### config.mk
export PLATFORM = ihp-sg13g2
export DESIGN_NAME = mem_reader
export DESIGN_NICKNAME = d
export VERILOG_FILES = /design/src/rtl/mem_reader_pkg.sv /design/src/rtl/mem_reader_mem.sv /design/src/rtl/mem_reader.sv
export SDC_FILE = /design/constraint.sdc
export NUM_CORES = 1
export LEC_CHECK = 0
export ABC_AREA = 1
export BUFFER_PORTS_ARGS = -buffer_cell sg13g2_buf_2
export CAP_MARGIN = 10
export CORE_MARGIN = 35
export CORE_UTILIZATION = 38
export DETAILED_ROUTE_END_ITERATION = 12
export GPL_TIMING_DRIVEN = 0
export HOLD_SLACK_MARGIN = 0.15
export SYNTH_ARGS = -nofsm -noshare
export SYNTH_HDL_FRONTEND = slang
export SYNTH_SLANG_ARGS = --single-unit
### constraint.sdc
create_clock -name clock -period 2.9 [get_ports clock]
set_input_delay 0.435 -clock clock [delete_from_list [all_inputs] [get_ports clock]]
set_output_delay 0.435 -clock clock [all_outputs]
set_load 0.005 [all_outputs]
### src/rtl/mem_reader_pkg.sv
// Shared encodings and default widths for the result-memory unload path.
package mem_reader_pkg;

   localparam int unsigned NAWIDTH_DEFAULT = 2;
   localparam int unsigned NDWIDTH_DEFAULT = 8;

   typedef enum logic [1:0] {
      IDLE  = 2'b00,
      FETCH = 2'b01,
      SEND  = 2'b10,
      HALT  = 2'b11
   } state_e;

endpackage

### src/rtl/mem_reader_mem.sv
// Synchronous single-port memory: registered read, storage itself is never reset.
module mem
   import mem_reader_pkg::*;
#(
   parameter int unsigned Nawidth = NAWIDTH_DEFAULT,
   parameter int unsigned Ndwidth = NDWIDTH_DEFAULT
) (
   input  logic               clock,
   input  logic               Reset,
   input  logic               we,
   input  logic               re,
   input  logic [Nawidth-1:0] addr,
   input  logic [Ndwidth-1:0] din,
   output logic [Ndwidth-1:0] dout
);

   localparam int unsigned Depth = 2**Nawidth;

   logic [Ndwidth-1:0] store [Depth];

   always_ff @(posedge clock) begin
      if (we) begin
         store[addr] <= din;
      end
   end

   // Read register holds its last word when idle so the output never goes unknown.
   always_ff @(posedge clock or posedge Reset) begin
      if (Reset) begin
         dout <= '0;
      end else if (re) begin
         dout <= store[addr];
      end
   end

endmodule

### src/rtl/mem_reader.sv
// Streams the whole result memory out with a Valid/Ready handshake, one word per two cycles.
module mem_reader
   import mem_reader_pkg::*;
#(
   parameter int unsigned Nawidth = NAWIDTH_DEFAULT,
   parameter int unsigned Ndwidth = NDWIDTH_DEFAULT
) (
   input  logic               clock,
   input  logic               Reset,
   input  logic               Init,
   input  logic               Start,
   input  logic               WEIn,
   input  logic [Nawidth-1:0] AddrIn,
   input  logic [Ndwidth-1:0] DataIn,
   output logic [Ndwidth-1:0] DataOut,
   output logic               Valid,
   input  logic               Ready,
   output logic               Last,
   output logic               Busy,
   output logic               Done
);

   localparam logic [Nawidth-1:0] AddrLast = '1;

   state_e             state_q;
   state_e             state_d;
   logic [Nawidth-1:0] addr_r;
   logic [Nawidth-1:0] addr_d;
   logic               busy_c;
   logic               mem_we_c;
   logic [Nawidth-1:0] mem_addr_c;

   // Producer owns the memory port while idle or halted; the read counter owns it otherwise.
   assign busy_c     = (state_q == FETCH) || (state_q == SEND);
   assign mem_addr_c = busy_c ? addr_r : AddrIn;
   assign mem_we_c   = WEIn && !Init && !busy_c;

   mem #(
      .Nawidth (Nawidth),
      .Ndwidth (Ndwidth)
   ) u_mem (
      .clock (clock),
      .Reset (Reset),
      .we    (mem_we_c),
      .re    (busy_c),
      .addr  (mem_addr_c),
      .din   (DataIn),
      .dout  (DataOut)
   );

   always_ff @(posedge clock or posedge Reset) begin
      if (Reset) begin
         state_q <= IDLE;
         addr_r  <= '0;
         Valid   <= 1'b0;
         Last    <= 1'b0;
         Busy    <= 1'b0;
         Done    <= 1'b0;
      end else begin
         state_q <= state_d;
         addr_r  <= addr_d;
         Valid   <= (state_d == SEND);
         Last    <= (state_d == SEND) && (addr_d == AddrLast);
         Busy    <= (state_d == FETCH) || (state_d == SEND);
         Done    <= (state_d == HALT);
      end
   end

   // Init overrides every other input; a word leaves SEND only on Ready.
   always_comb begin
      state_d = state_q;
      addr_d  = addr_r;
      if (Init) begin
         state_d = IDLE;
         addr_d  = '0;
      end else begin
         case (state_q)
            IDLE, HALT: begin
               if (Start) begin
                  state_d = FETCH;
                  addr_d  = '0;
               end
            end
            FETCH: begin
               state_d = SEND;
            end
            SEND: begin
               if (Ready) begin
                  if (addr_r == AddrLast) begin
                     state_d = HALT;
                     addr_d  = '0;
                  end else begin
                     state_d = FETCH;
                     addr_d  = addr_r + Nawidth'(1);
                  end
               end
            end
            default: begin
               state_d = IDLE;
               addr_d  = '0;
            end
         endcase
      end
   end

endmodule

### ihp-sg13g2_excerpts/config.mk
# Some lines of ihp-sg13g2/config.mk
# A value set with ?= is a default, which the design's own settings replace.
export DONT_USE_CELLS += \
sg13g2_lgcp_1 \
sg13g2_sighold \
sg13g2_slgcp_1 \
sg13g2_dfrbp_2
export CORE_MARGIN ?= 17.5
export PLACE_DENSITY ?= 0.65
export MIN_ROUTING_LAYER    ?= Metal2
export MAX_ROUTING_LAYER    ?= Metal5
### ihp-sg13g2_excerpts/tech.lef
# Some lines of ihp-sg13g2/lef/sg13g2_tech.lef
LAYER Metal1
  TYPE ROUTING ;
  DIRECTION HORIZONTAL ;
  PITCH 0.42 ;
  WIDTH 0.16 ;
END Metal1
LAYER Metal2
  TYPE ROUTING ;
  DIRECTION VERTICAL ;
  PITCH 0.48 ;
  WIDTH 0.20 ;
END Metal2
LAYER Metal3
  TYPE ROUTING ;
  DIRECTION HORIZONTAL ;
  PITCH 0.42 ;
  WIDTH 0.20 ;
END Metal3
LAYER Metal4
  TYPE ROUTING ;
  DIRECTION VERTICAL ;
  PITCH 0.48 ;
  WIDTH 0.20 ;
END Metal4
LAYER Metal5
  TYPE ROUTING ;
  DIRECTION HORIZONTAL ;
  PITCH 0.42 ;
  WIDTH 0.20 ;
END Metal5
# Some lines of ihp-sg13g2/lef/sg13g2_stdcell.lef
SITE CoreSite
  CLASS CORE ;
  SIZE 0.48 BY 3.78 ;
END CoreSite
### ihp-sg13g2_excerpts/setRC.tcl
# Some lines of ihp-sg13g2/setRC.tcl
# kohm/um and pF/um, for estimates until the routed wires are extracted.
set_layer_rc -layer Metal2 -resistance 2.53519E-03 -capacitance 1.69121E-04
set_layer_rc -layer Metal3 -resistance 1.54329E-03 -capacitance 1.82832E-04
set_layer_rc -layer Metal4 -resistance 6.31424E-04 -capacitance 1.66454E-04
set_layer_rc -layer Metal5 -resistance 6.84051E-04 -capacitance 8.57431E-05
set_wire_rc -signal -resistance 2.07259E-03 -capacitance 1.73072E-04
set_wire_rc -clock -resistance 2.48603E-03 -capacitance 1.44812E-04
### ihp-sg13g2_excerpts/cells.lib
/* Parts of the Liberty data used for synthesis and timing (excerpt, values as in the source).
   Cells: for some kinds of gate, the type with the most total area after synthesis of run 1. It
   also covers part of the worst setup path after synthesis of run 1. Some of that path's arcs have
   their delay table, in full. The other tables are samples, cut to their first index points. Other
   cells, attributes and tables are omitted. */
/* ihp-sg13g2/lib/sg13g2_stdcell_typ_1p20V_25C.lib */
library (sg13g2_stdcell_typ_1p20V_25C) {
  delay_model : table_lookup;
  capacitive_load_unit (1,pf);
  leakage_power_unit : "1pW";
  time_unit : "1ns";
  voltage_unit : "1V";
  nom_temperature : 25;
  nom_voltage : 1.2;
  operating_conditions (sg13g2_stdcell_typ_1p20V_25C) {
    process : 1;
    temperature : 25;
    voltage : 1.2;
  }
  power_lut_template (POWER_7x7ds1) {
    variable_1 : input_transition_time;
    variable_2 : total_output_net_capacitance;
  }
  lu_table_template (TIMING_DELAY_7x7ds1) {
    variable_1 : input_net_transition;
    variable_2 : total_output_net_capacitance;
  }
  power_lut_template (passive_POWER_7x1ds1) {
    variable_1 : input_transition_time;
  }
  cell (sg13g2_buf_4) {
    area : 14.5152;
    pin (X) {
      direction : "output";
      function : "A";
      max_capacitance : 1.2;
      timing () {
        related_pin : "A";
        timing_sense : positive_unate;
        timing_type : combinational;
        cell_fall (TIMING_DELAY_7x7ds1) {
          index_1 ("0.0186, 0.0966, 0.174, 0.3294, 0.6408, 1.263, 2.5074");
          index_2 ("0.001, 0.0936, 0.156, 0.2592, 0.432, 0.72, 1.2");
          values ( \
            "0.0624446, 0.126646, 0.162059, 0.219971, 0.3164, 0.47678, 0.744084", \
            "0.0998451, 0.165055, 0.200625, 0.258456, 0.354944, 0.515315, 0.782426", \
            "0.124525, 0.191821, 0.227359, 0.285247, 0.381483, 0.541902, 0.809068", \
            "0.159644, 0.231784, 0.267445, 0.325087, 0.421314, 0.581694, 0.848629", \
            "0.206049, 0.287523, 0.324136, 0.381138, 0.476863, 0.636349, 0.903047", \
            "0.260422, 0.356317, 0.393672, 0.451581, 0.546171, 0.704788, 0.970741", \
            "0.316414, 0.433542, 0.476436, 0.536923, 0.632485, 0.792146, 1.05667" \
          );
        }
      }
    }
    pin (A) {
      direction : "input";
      capacitance : 0.00370215;
      rise_capacitance : 0.0038592;
      fall_capacitance : 0.00354511;
    }
  }
  cell (sg13g2_dfrbpq_1) {
    area : 48.9888;
    cell_leakage_power : 510.516;
    pin (Q) {
      direction : "output";
      function : "IQ";
      max_capacitance : 0.3;
    }
    pin (CLK) {
      direction : "input";
      capacitance : 0.00276968;
      rise_capacitance : 0.00296935;
      fall_capacitance : 0.00253673;
      internal_power () {
        rise_power (passive_POWER_7x1ds1) {
          index_1 ("0.0186, 0.0966");
          values ( \
            "0.0110468, 0.0106605" \
          );
        }
      }
    }
    pin (D) {
      direction : "input";
      capacitance : 0.00141962;
      rise_capacitance : 0.00140953;
      fall_capacitance : 0.00142972;
    }
    pin (RESET_B) {
      direction : "input";
      capacitance : 0.00508666;
      rise_capacitance : 0.00509659;
      fall_capacitance : 0.00507838;
    }
    ff (IQ,IQN) {
      clear : "RESET_B'";
      clocked_on : "CLK";
      next_state : "D";
    }
  }
  cell (sg13g2_nand2_1) {
    area : 7.2576;
    cell_leakage_power : 81.2456;
    pin (Y) {
      direction : "output";
      function : "!(A*B)";
      max_capacitance : 0.3;
      internal_power () {
        related_pin : "B";
        rise_power (POWER_7x7ds1) {
          index_1 ("0.0186, 0.0966");
          index_2 ("0.001, 0.0234");
          values ( \
            "0.00191815, 0.00206323", \
            "0.00176814, 0.00192937" \
          );
        }
      }
    }
    pin (A) {
      direction : "input";
      capacitance : 0.00288593;
      rise_capacitance : 0.00292764;
      fall_capacitance : 0.00284422;
    }
    pin (B) {
      direction : "input";
      capacitance : 0.00297812;
      rise_capacitance : 0.00309603;
      fall_capacitance : 0.0028602;
    }
  }
  cell (sg13g2_nand2_2) {
    area : 10.8864;
    pin (Y) {
      direction : "output";
      function : "!(A*B)";
      max_capacitance : 0.6;
      timing () {
        related_pin : "A";
        timing_sense : negative_unate;
        timing_type : combinational;
        cell_fall (TIMING_DELAY_7x7ds1) {
          index_1 ("0.0186, 0.0966, 0.174, 0.3294, 0.6408, 1.263, 2.5074");
          index_2 ("0.001, 0.0468, 0.078, 0.1296, 0.216, 0.36, 0.6");
          values ( \
            "0.027759, 0.128487, 0.194985, 0.3049, 0.488909, 0.795165, 1.30555", \
            "0.0486642, 0.169885, 0.237191, 0.347275, 0.531201, 0.837848, 1.34838", \
            "0.0604594, 0.205843, 0.277278, 0.388975, 0.572965, 0.879277, 1.39052", \
            "0.0763355, 0.262417, 0.345925, 0.467489, 0.655471, 0.962134, 1.4726", \
            "0.099341, 0.346731, 0.452737, 0.598365, 0.809961, 1.12933, 1.64114", \
            "0.131764, 0.467953, 0.607116, 0.796369, 1.05556, 1.42464, 1.97195", \
            "0.178595, 0.631576, 0.82412, 1.07624, 1.41814, 1.88283, 2.53313" \
          );
        }
      }
    }
    pin (A) {
      direction : "input";
      capacitance : 0.00559162;
      rise_capacitance : 0.00568422;
      fall_capacitance : 0.00549903;
    }
    pin (B) {
      direction : "input";
      capacitance : 0.00571313;
      rise_capacitance : 0.00595231;
      fall_capacitance : 0.00547395;
    }
  }
  cell (sg13g2_nor2_2) {
    area : 10.8864;
    pin (Y) {
      direction : "output";
      function : "!(A+B)";
      max_capacitance : 0.3;
      timing () {
        related_pin : "A";
        timing_sense : negative_unate;
        timing_type : combinational;
        cell_rise (TIMING_DELAY_7x7ds1) {
          index_1 ("0.0186, 0.0966, 0.174, 0.3294, 0.6408, 1.263, 2.5074");
          index_2 ("0.001, 0.0234, 0.039, 0.0648, 0.108, 0.18, 0.3");
          values ( \
            "0.0393946, 0.106203, 0.15156, 0.226241, 0.351065, 0.55913, 0.905332", \
            "0.0627281, 0.136898, 0.183051, 0.258155, 0.383367, 0.591488, 0.938075", \
            "0.0745904, 0.16073, 0.209575, 0.286174, 0.411712, 0.620061, 0.966714", \
            "0.0886413, 0.198483, 0.254663, 0.338018, 0.468399, 0.678387, 1.02547", \
            "0.103554, 0.253653, 0.325128, 0.424193, 0.570256, 0.792368, 1.14477", \
            "0.12346, 0.326083, 0.422011, 0.551189, 0.728166, 0.984079, 1.36435", \
            "0.151259, 0.4223, 0.551574, 0.725507, 0.961217, 1.27751, 1.72753" \
          );
        }
      }
    }
    pin (A) {
      direction : "input";
      capacitance : 0.00580332;
      rise_capacitance : 0.0057576;
      fall_capacitance : 0.00584904;
    }
    pin (B) {
      direction : "input";
      capacitance : 0.00560432;
      rise_capacitance : 0.00575112;
      fall_capacitance : 0.00545751;
    }
  }
  cell (sg13g2_nor2b_1) {
    area : 9.072;
    cell_leakage_power : 130.258;
    pin (Y) {
      direction : "output";
      function : "!(A+!B_N)";
      max_capacitance : 0.3;
    }
    pin (A) {
      direction : "input";
      capacitance : 0.00292348;
      rise_capacitance : 0.00299738;
      fall_capacitance : 0.00284958;
    }
    pin (B_N) {
      direction : "input";
      capacitance : 0.00226593;
      rise_capacitance : 0.00229613;
      fall_capacitance : 0.00223574;
    }
  }
  cell (sg13g2_o21ai_1) {
    area : 9.072;
    cell_leakage_power : 126.64;
    pin (Y) {
      direction : "output";
      function : "!((A1+A2)*B1)";
      max_capacitance : 0.3;
    }
    pin (A1) {
      direction : "input";
      capacitance : 0.00337155;
      rise_capacitance : 0.00346418;
      fall_capacitance : 0.00327892;
    }
    pin (A2) {
      direction : "input";
      capacitance : 0.0033406;
      rise_capacitance : 0.00352754;
      fall_capacitance : 0.00315366;
    }
    pin (B1) {
      direction : "input";
      capacitance : 0.00320963;
      rise_capacitance : 0.00329962;
      fall_capacitance : 0.00311964;
    }
  }
}
### After elaboration in Yosys (flattened, before gate mapping)

Memory sizes are Yosys's and may differ from the RTL's. A register that Yosys moved wholly into a read port is not among the register bits.
Cells that the tools add are included.

* memory bits (writable): 32
* bits in registers: 8
* word-level logic and storage cells: 38
* memories kept: 1
* output and inout port bits: 12
* input bits: 16

* equal/unequal tests: 8
* add/sub/neg operators: 1
* mux-type cells: 13
* reduce and logical (&&, ||, !) cells: 9

Memory list
* u_mem.store: words 4, width 8, rd ports 1, clocked after Yosys merged registers in 1, wr ports 1, RTL line mem_reader_mem.sv:19 `logic [Ndwidth-1:0] store [Depth];`

Operators by type and width (count)
* two-way mux 2 bit: 9
* == test 2 bit (second input constant): 6
* one-hot mux 2 bit (3 select lines): 1
* == test 2 x 1 -> 1 bit (second input constant): 2
* one-hot mux 2 bit (2 select lines): 1
* logical AND 1 bit: 3
* adder 2 x 1 -> 2 bit (second input constant): 1
* zero test 1 bit: 2
* zero test 2 bit: 1
* logical OR 1 bit: 2
* two-way mux 1 bit: 2
* OR reduction 2 bit: 1

### Depth between registers and ports, before layout

Gate-level depths: netlist of run 1.

* word-level depth: 7
* mapped depth: 9
* gate-level depth less buffers: 9

### Hierarchy

A second synthesis of run 1 with hierarchy kept.

* cell total of the unflattened synthesis: 257
* area total of the unflattened synthesis: 4136.8 um^2

Modules (own cells, without submodules)
* mem: times used 1, area each 3325.8 um^2, cells an instance 202, seq. area each 1959.6 um^2
* mem_reader: times used 1, area each 811.0 um^2, cells an instance 55, seq. area each 391.9 um^2

### Least setup slack after synthesis of run 1

No wires, ideal clock.

* path type: input port to flip-flop
* from: input port AddrIn[1]
* to: memory u_mem.store[3][0] in the netlist's numbering
* arrival: 1025 ps
* stages on the path: 7
* setup slack: 1748 ps
* path buffers: 1
* data required time: 2773 ps
* path through: inv_1 > nand2_1 > nand2_1 > nor2_2 > nand2_2 > buf_4 > o21ai_1

* word-level cells in the longest chain between the ends: 1

RTL lines
* from (decl): RTL line mem_reader.sv:13 `input logic [Nawidth-1:0] AddrIn,`
* two-way mux 2 bit: RTL line mem_reader.sv:35 `assign mem_addr_c = busy_c ? addr_r : AddrIn;`
* to (decl): RTL line mem_reader_mem.sv:19

No other way between the ends.

### Final worst setup path of run 1

* from: register state_q[1]
* to: memory u_mem.store[1][3] in the netlist's numbering

* word-level cells in the longest chain between the ends: 6
* elaborated cells on any way between the ends: 8
* classes of those cells: 2 x eq/ne; 3 x mux; 3 x reduce/logical

RTL lines
* from (decl): RTL line mem_reader.sv:25 `state_e state_q;`
* from (signal assigned): RTL line mem_reader.sv:60 `state_q <= state_d;`
* == test 2 x 1 -> 1 bit / == test 2 bit (equally long branches): RTL line mem_reader.sv:34 `assign busy_c = (state_q == FETCH) || (state_q == SEND);`
* logical OR 1 bit *: RTL line mem_reader.sv:34
* zero test 1 bit: RTL line mem_reader.sv:36 `assign mem_we_c = WEIn && !Init && !busy_c;`
* logical AND 1 bit: RTL line mem_reader.sv:36
* two-way mux 1 bit: RTL line mem_reader_mem.sv:22 `if (we) begin`
* two-way mux 1 bit (implied by the code): RTL line mem_reader_mem.sv:23 `store[addr] <= din;`

Every way passes the cells marked *; elsewhere a longest branch is shown, timed or not.

### The excerpt's cells in the synthesized netlist of run 1

Instances and area
* dfrbpq_1: count 48, area of all instances 2351.5 um^2
* nand2_1: count 53, area of all instances 384.7 um^2
* o21ai_1: count 34, area of all instances 308.4 um^2
* nor2b_1: count 17, area of all instances 154.2 um^2
* nand2_2: count 6, area of all instances 65.3 um^2
* buf_4: count 4, area of all instances 58.1 um^2
* nor2_2: count 3, area of all instances 32.7 um^2
* other types (16): count 86, area of all instances 723.9 um^2
* all cells: count 251, area of all instances 4078.8 um^2

### Slew, load and delay along the worst setup path after synthesis of run 1

No wires, ideal clock.

* path type: input port to flip-flop
* arrival at the input port: 0.4350 ns

Arc by arc
* inv_1: timing arc A -> Y, transitions rise -> fall, input transition 0.0000 ns, load 0.0029 pF, arc delay 0.0190 ns
* nand2_1: timing arc B -> Y, transitions fall -> rise, input transition 0.0122 ns, load 0.0031 pF, arc delay 0.0302 ns
* nand2_1: timing arc B -> Y, transitions rise -> fall, input transition 0.0354 ns, load 0.0168 pF, arc delay 0.1078 ns
* nor2_2: timing arc A -> Y, transitions fall -> rise, input transition 0.1073 ns, load 0.0234 pF, arc delay 0.1401 ns
* nand2_2: timing arc A -> Y, transitions rise -> fall, input transition 0.1185 ns, load 0.0206 pF, arc delay 0.1068 ns
* buf_4: timing arc A -> X, transitions fall -> fall, input transition 0.0884 ns, load 0.0309 pF, arc delay 0.1169 ns
* o21ai_1: timing arc A2 -> Y, transitions fall -> rise, input transition 0.0401 ns, load 0.0014 pF, arc delay 0.0695 ns

* arrival: 1.0254 ns
* data required time: 2.7731 ns
* setup slack: 1.7477 ns

==> impl_metrics.env, run 1 <==
export IMPL_crit_path_max_fanout=8
export IMPL_drv_fanout=0
export IMPL_slew_violations=0
export IMPL_postCtsSetupRepairBufs=0
export IMPL_cts_buffers=9
export IMPL_max_cap_violations=0
export IMPL_grt_overflow_total=0
export IMPL_fin_nets=346
export IMPL_start_util_pct=40.21
export IMPL_drive_gt1_share_pct=16.16
export IMPL_grt_first_pass_wirelength_um=11650
export IMPL_antenna_found_initial=0
export IMPL_worstSetupEndpointType="register"
export IMPL_grt_pass1_vias=1883
export IMPL_vdd_drop_max_uv=8663
export IMPL_worstSetupPathType="reg2reg"
export IMPL_synthTopCellsByArea="dfrbpq_1, nand2_1, o21ai_1, nand3_1, nor2b_1"
export IMPL_grt_max_degree=9
export IMPL_setup_viol=0
export IMPL_power_density_nw_per_um2=439.3
export IMPL_routabilityCongestion=0.4836
export IMPL_clk_pin_slew_ps=50
export IMPL_routed_wl_um=7458
export IMPL_globalRoutemetal2Util_pct=7.808
export IMPL_seq_area_frac_synth_pct=57.65
export IMPL_grt_busiest_layer="Metal2"
export IMPL_ctsLongestPathBuffers=2
export IMPL_cts_root_buf="buf_4"
export IMPL_ios=28
export IMPL_grt_use_metal4_pct=0
export IMPL_insertion_delay_ps=220
export IMPL_ff2ff_path_depth=10
export IMPL_cts_sinks=48
export IMPL_yosysTopAreaCell="dfrbpq_1"
export IMPL_tns_ps=0
export IMPL_cts_resized=0
export IMPL_dp_hpwl_um=6161
export IMPL_dieArea_um2=30140
export IMPL_route_detailed_drc=0
export IMPL_grt_use_total_pct=3.387
export IMPL_syn_inst=251
export IMPL_wl_metal4_um=164
export IMPL_cp_arrival_ps=1860
export IMPL_num_tap_cells=0
export IMPL_min_period_over_period_pct=61.09
export IMPL_hold_class="reg2reg"
export IMPL_core_area_um2=10140
export IMPL_tightestPinTransition_ps=254.6
export IMPL_route_metal3_wl_um=3582
export IMPL_synth_common_cells="nand2_1, dfrbpq_1, o21ai_1"
export IMPL_final_core_util_pct=46.85
export IMPL_die_w_um=173.6
export IMPL_ys_dominant_reg_cell="dfrbpq_1"
export IMPL_ant_nets=0
export IMPL_holdBufCountCts=0
export IMPL_via_per_inst=5.576
export IMPL_first_pass_iters=4
export IMPL_start_kind="register"
export IMPL_fmax_mhz=564.5
export IMPL_vias=1829
export IMPL_syn_area_um2=4079
export IMPL_synth_seq_cells=48
export IMPL_hold_path_depth=2
export IMPL_htree_levels=3
export IMPL_ys_warn_count=1
export IMPL_fin_worst_skew_ps=4.298
export IMPL_gr_usage_metal3_pct=5.920
export IMPL_cts_tree="built"
export IMPL_fp_row_count=26
export IMPL_portBuffers=27
export IMPL_synth_avg_cell_area_um2=16.25
export IMPL_drt_wirelength_per_cell_um=22.74
export IMPL_diodes=0
export IMPL_p_leak_nw=349.2
export IMPL_area_growth_pct=16.50
export IMPL_fin_crit_ps=1772
export IMPL_die_h_um=173.6
export IMPL_hold_viol=0
export IMPL_drtIter0Drc=97
export IMPL_ys_types=23
export IMPL_synth_top_cell_area_share_pct=57.65
export IMPL_status="finished clean"
export IMPL_required_ps=2990
export IMPL_metal2Wirelength_um=3696
export IMPL_yosysMostFrequentCell="nand2_1"
export IMPL_maxSlewHeadroom_pct=89.85
export IMPL_rsz0062_at_grt="false"
-- cells in the final DEF, fill, tap and decap left out --
cell	count
nor3_2	1
buf_4	13
buf_2	29
buf_1	13
a221oi_1	1
o21ai_1	34
nand3_1	25
xor2_1	1
tiehi	32
nand2b_1	8
nand2b_2	1
inv_1	20
nand2_1	53
nor2_1	6
a21o_1	1
nand2_2	6
dfrbpq_1	48
nor2b_1	17
a21oi_1	12
nor2_2	3
nor3_1	2
nor4_1	1
xnor2_1	1
-- worst paths after layout --
path	from	to	slack [ps]
min in group asynchronous	Reset	u_mem.dout[7]$_DFFE_PP0P_	420
hold / removal	u_mem.store[2][6]$_DFFE_PP_	u_mem.store[2][6]$_DFFE_PP_	290
setup reg to reg	state_q[1]$_DFF_PP0_	u_mem.store[1][3]$_DFFE_PP_	1130
max in group asynchronous	Reset	addr_r[1]$_DFF_PP0_	1960
hold reg to reg	u_mem.store[2][6]$_DFFE_PP_	u_mem.store[2][6]$_DFFE_PP_	290
setup / recovery	state_q[1]$_DFF_PP0_	u_mem.store[1][3]$_DFFE_PP_	1130
-- metal layers --
| metal | part of all wire [%] | up-vias |
|---|---|---|
| Metal4 | 2.2 | 3 |
| Metal5 | 0.19 | - |
| Metal1 | - | 983 |
| Metal3 | 48 | 38 |
| Metal2 | 50 | 805 |
-- flip-flops by register name, indices dropped and copies added (netlist names) --
name and cells:
Busy 1, Done 1, Last 1, Valid 1, addr_r 2, state_q 2
u_mem.dout 8, u_mem.store 32
-- report_power, final --
part | switching (mW) | internal, mW | total [mW]
Sequential | 0.0891 | 1.28 | 1.37
Combinational | 0.255 | 0.219 | 0.474
Clock | 0.132 | 0.114 | 0.246
Total | 0.476 | 1.61 | 2.09
-- cell type report --
| type | count | area (um^2) |
|---|---|---|
| fillers | 649 | 5391 |
| flip-flops and latches | 48 | 2351 |
| multi-input cells | 173 | 1513 |
| repair buffers | 37 | 317.5 |
| tie cells | 32 | 232.2 |
| clock buffers | 9 | 130.6 |
| inverters | 20 | 108.9 |
| plain buffers | 9 | 97.98 |
-- kinds of logic after synthesis --
family	Yosys count	synth area share (%)
AOI/OAI and AO/OA	48	10.90
xor gates and xnor gates	2	0.7117
buffers and inverters	29	5.071
DFF	48	57.65
other	1	0.1779
and+or+nand+nor	123	25.49
-- stage by stage --
step	area (um^2)	std cells	hold slack (ps)	setup WS [ps]	power [mW]
floorplan	4304	282	267.8	1748	1.680
global placement	4549	309	278.4	1490	1.830
detailed placement	4621	319	282.3	1127	1.864
CTS	4752	328	296.5	1098	2.112
global route	4752	328	309.9	928.1	2.212
finish	4752	328	292.7	1128	2.087
-- critical path: stages (launching register included) --
cell and delay [ps]:
dfrbpq_1 250, xnor2_1 150, buf_4 120, buf_1 160
nand2b_2 60, nand2_2 130, nor2_2 190, nand2_2 170
buf_4 120, buf_1 160, o21ai_1 130
Note: power is estimated with default switching activity, not from simulation.
==> run 2, diff against run 1 <==
Clock period 2.9 ns to 1.46 ns, I/O delays scaled along.
==> impl_metrics.env, run 2 (same netlist as run 1, synthesis figures left out) <==
export IMPL_cts_root_buf="buf_4"
export IMPL_status="finished clean"
export IMPL_slew_violations=0
export IMPL_top_regs="u_mem.store: 32 flops, u_mem.dout: 8 flops"
export IMPL_insertion_delay_ps=230
export IMPL_ff2ff_path_depth=10
export IMPL_pre_cts_ws_ps=-312.7
export IMPL_diodes=0
export IMPL_largest_register_ffs=32
export IMPL_dp_hpwl_um=6161
export IMPL_cts_sinks=48
export IMPL_start_kind="register"
export IMPL_grt_use_total_pct=3.412
export IMPL_routabilityCongestion=0.4836
export IMPL_first_pass_iters=4
export IMPL_hold_class="in2reg"
export IMPL_fin_nets=363
export IMPL_ant_nets=0
export IMPL_portBuffers=27
export IMPL_drtIter0Drc=69
export IMPL_hold_viol=0
export IMPL_tightestPinTransition_ps=217.2
export IMPL_vdd_drop_max_uv=17820
export IMPL_num_tap_cells=0
export IMPL_cts_tree="built"
export IMPL_min_period_over_period_pct=90.90
export IMPL_power_density_nw_per_um2=858.9
export IMPL_area_growth_pct=20.20
export IMPL_setup_slack_ps=132.9
export IMPL_required_ps=1560
export IMPL_drv_fanout=0
export IMPL_rrSetupSlack_ps=130
export IMPL_final_cell_mix="nand2_1, dfrbpq_1, buf_2, o21ai_1, tiehi"
export IMPL_hold_path_depth=2
export IMPL_routed_wl_um=7693
export IMPL_final_core_util_pct=48.34
export IMPL_ios=28
export IMPL_fin_crit_ps=1327
export IMPL_drt_wirelength_per_cell_um=22.30
export IMPL_worstReg2RegEnd="u_mem.store[0][7]$_DFFE_PP_"
export IMPL_grt_pass1_vias=1917
export IMPL_whs_endpoint="Done$_DFF_PP0_"
export IMPL_clk_pin_slew_ps=50
export IMPL_worstSetupEndpointType="register"
export IMPL_core_area_um2=10140
export IMPL_r2r_start="state_q[1]$_DFF_PP0_"
export IMPL_antenna_found_initial=0
export IMPL_via_per_inst=5.342
export IMPL_htree_levels=3
export IMPL_fillers=652
export IMPL_worstSetupPathType="reg2reg"
export IMPL_route_detailed_drc=0
export IMPL_hold_start="Init"
export IMPL_p_leak_nw=339.7
export IMPL_rsz0062_at_grt="false"
export IMPL_die_h_um=173.6
export IMPL_top_register="u_mem.store"
export IMPL_fin_worst_skew_ps=4.061
export IMPL_start_util_pct=40.21
export IMPL_die_w_um=173.6
export IMPL_tns_ps=0
export IMPL_cts_buffers=9
export IMPL_fmax_mhz=753.5
export IMPL_dieArea_um2=30140
export IMPL_placed_area_um2=4621
export IMPL_maxSlewHeadroom_pct=91.34
export IMPL_final_area_um2=4903
export IMPL_grt_overflow_total=0
export IMPL_final_common_cell="nand2_1"
export IMPL_vias=1843
export IMPL_ctsLongestPathBuffers=2
export IMPL_cp_arrival_ps=1420
export IMPL_crit_path_max_fanout=8
export IMPL_max_cap_violations=0
export IMPL_finalPower_mw=4.211
export IMPL_grt_first_pass_wirelength_um=11770
export IMPL_startpoint="state_q[1]$_DFF_PP0_"
export IMPL_setup_viol=0
export IMPL_grt_max_degree=9
export IMPL_fp_row_count=26
export IMPL_drive_gt1_share_pct=18.26
-- run 2: final cells by class --
class / count / area (um^2) / share of cell area, %
Buffer: 9 / 99.79 / 2.036
Tie cell: 32 / 232.2 / 4.737
Multi-Input combinational cell: 173 / 1520 / 31.01
Timing Repair Buffer: 54 / 455.4 / 9.289
Clock buffer: 9 / 130.6 / 2.665
Inverter: 20 / 108.9 / 2.221
Sequential cell: 48 / 2355 / 48.04
-- run 2: routing by layer --
metal | share of wire [%] | track usage [%] | wire [um]
Metal4 | 2.5 | 0 | 196
Metal2 | 51 | 7.865 | 3898
Metal5 | 0 | 0 | 0
Metal3 | 47 | 5.965 | 3597
-- run 2: power by group --
part	internal, mW	switching, mW	total, mW
Sequential	2.54	0.177	2.72
Combinational	0.477	0.527	1.00
Clock	0.226	0.262	0.489
Total	3.24	0.966	4.21
-- run 2: through the flow --
step	cells	hold slack [ps]
finish	345	171.4
global route	345	150.4
CTS	335	158.9
detailed placement	319	282.3
global placement	309	278.4
floorplan	282	267.8
-- run 2: timing repair --
| item | in CTS | in global routing |
|---|---|---|
| setup buffers | 7 | 10 |
| hold buffers | 0 | 0 |
| pin swaps | 4 | 3 |
| setup endpoints to repair | 36 | 33 |
| gates resized for setup | 7 | 4 |
-- run 2: worst max path at each step --
stage,to,depth (start not counted),slack [ps]
3_3_place_gp,u_mem.store[1][3]$_DFFE_PP_,8,90
3_5_place_dp,u_mem.store[1][3]$_DFFE_PP_,10,-310
4_1_cts,u_mem.store[2][7]$_DFFE_PP_,9,7
2_1_floorplan,u_mem.store[1][0]$_DFFE_PP_,8,350
5_1_grt,u_mem.store[0][7]$_DFFE_PP_,10,0.08
6_report,u_mem.store[0][7]$_DFFE_PP_,10,130
-- run 2: worst max-delay path, cell delays in order (launching register included) --
cell	delay [ps]
dfrbpq_2	210
xnor2_1	110
buf_4	120
buf_4	120
nand2b_2	50
nand2_2	80
nand3_1	90
buf_2	120
buf_4	80
buf_2	110
o21ai_1	110
==> run 3, diff against run 2 <==
Settings changed: REMOVE_ABC_BUFFERS from default to 1.
==> impl_metrics.env, run 3 (same netlist as run 1, synthesis figures left out) <==
export IMPL_drtIter0Drc=79
export IMPL_ant_nets=0
export IMPL_setup_viol=0
export IMPL_grt_max_degree=9
export IMPL_p_leak_nw=343.8
export IMPL_tns_ps=0
export IMPL_start_util_pct=40.21
export IMPL_rrSetupSlack_ps=120
export IMPL_min_period_over_period_pct=91.94
export IMPL_tightestPinTransition_ps=265.7
export IMPL_dp_hpwl_um=5929
export IMPL_final_cell_mix="nand2_1, dfrbpq_1, o21ai_1"
export IMPL_grt_first_pass_wirelength_um=12290
export IMPL_fin_crit_ps=1342
export IMPL_power_density_nw_per_um2=871.0
export IMPL_fin_worst_skew_ps=7.649
export IMPL_finalPower_mw=4.223
export IMPL_area_growth_pct=18.86
export IMPL_crit_path_max_fanout=8
export IMPL_route_detailed_drc=0
export IMPL_top_register="u_mem.store"
export IMPL_fin_nets=352
export IMPL_die_h_um=173.6
export IMPL_num_tap_cells=0
export IMPL_top_regs="u_mem.store: 32 flops, u_mem.dout: 8 flops"
export IMPL_antenna_found_initial=0
export IMPL_cts_sinks=48
export IMPL_cp_arrival_ps=1440
export IMPL_hold_viol=0
export IMPL_fp_row_count=26
export IMPL_routed_wl_um=7748
export IMPL_fillers=644
export IMPL_largest_register_ffs=32
export IMPL_drt_wirelength_per_cell_um=23.20
export IMPL_ctsLongestPathBuffers=2
export IMPL_cts_root_buf="buf_4"
export IMPL_first_pass_iters=4
export IMPL_required_ps=1560
export IMPL_portBuffers=27
export IMPL_die_w_um=173.6
export IMPL_routabilityCongestion=0.4926
export IMPL_fmax_mhz=744.9
export IMPL_worstSetupPathType="reg2reg"
export IMPL_placed_area_um2=4574
export IMPL_vias=1841
export IMPL_rsz0062_at_grt="false"
export IMPL_cts_tree="built"
export IMPL_grt_overflow_total=0
export IMPL_clk_pin_slew_ps=50
export IMPL_maxSlewHeadroom_pct=89.40
export IMPL_ios=28
export IMPL_start_kind="register"
export IMPL_drive_gt1_share_pct=18.56
export IMPL_slew_violations=0
export IMPL_final_area_um2=4848
export IMPL_grt_use_total_pct=3.586
export IMPL_htree_levels=3
export IMPL_cts_buffers=9
export IMPL_vdd_drop_max_uv=13180
export IMPL_via_per_inst=5.512
export IMPL_diodes=0
export IMPL_hold_class="in2async"
export IMPL_final_common_cell="nand2_1"
export IMPL_insertion_delay_ps=230
export IMPL_dieArea_um2=30140
export IMPL_grt_pass1_vias=1954
export IMPL_worstSetupEndpointType="register"
export IMPL_drv_fanout=0
export IMPL_max_cap_violations=0
export IMPL_core_area_um2=10140
export IMPL_status="finished clean"
==> run 3: cell count changes in the layout (fill, tap and decap cells not counted), sizes merged <==
| cell | before | now |
|---|---|---|
| buf | 72 | 60 |
| dlygate4sd3 | 0 | 1 |
==> run 3: layout make-up <==
class	instances	area, um^2	area share (%)
tie	32	232.2	4.790
clock buffer	9	130.6	2.695
inverter	20	108.9	2.246
timing repair buffer	52	500.8	10.33
multi-input combinational	173	1520	31.36
sequential	48	2355	48.58
==> run 3: timing repair <==
| action | CTS | global route |
|---|---|---|
| setup endpoints to repair | 40 | 33 |
| hold buffers | 1 | 0 |
| resized for setup | 16 | 5 |
| pin swaps | 4 | 1 |
| hold endpoints to repair | 1 | 0 |
| setup buffers | 6 | 2 |
==> run 3: path summary, 6_finish.rpt <==
check,cells past startpoint,from,endpoint
setup / recovery,8,state_q[0]$_DFF_PP0_,u_mem.store[1][3]$_DFFE_PP_
hold / removal,2,Reset,state_q[1]$_DFF_PP0_
setup reg to reg,8,state_q[0]$_DFF_PP0_,u_mem.store[1][3]$_DFFE_PP_
hold reg to reg,2,u_mem.store[2][0]$_DFFE_PP_,u_mem.store[2][0]$_DFFE_PP_
max in group asynchronous,4,Reset,u_mem.dout[6]$_DFFE_PP0P_
min in group clock,3,DataIn[5],u_mem.store[3][5]$_DFFE_PP_
==> run 3: power by group <==
group	internal [mW]	total [mW]	switching (mW)
clock	0.227	0.496	0.269
sequential	2.54	2.71	0.169
combinational	0.481	1.02	0.536
total	3.25	4.22	0.975
==> run 3: per-stage QoR <==
step | worst slack [ps] | util (%) | hold slack, ps | std cells
6_report | 117.6 | 47.80 | 216.0 | 334
5_1_grt | 3.374 | 47.80 | 199.0 | 334
4_1_cts | 0.1262 | 47.48 | 200.9 | 332
3_5_place_dp | -673.0 | 45.10 | 281.5 | 317
3_3_place_gp | -1011 | 43.88 | 278.8 | 300
2_1_floorplan | -261.0 | - | 268.0 | 273
==> run 3: layer usage <==
layer	vias up	wire length [um]	track usage (%)
Metal5	-	20	0
Metal4	2	249	0
Metal3	40	3451	5.739
Metal2	804	4026	8.938
Metal1	995	-	-
==> run 3: worst max-delay path: stages (launching register included) <==
cell	delay, ps
dfrbpq_2	210
xor2_1	140
buf_1	110
buf_1	80
nor3_2	170
nand2_2	120
buf_2	150
buf_2	140
o21ai_1	100
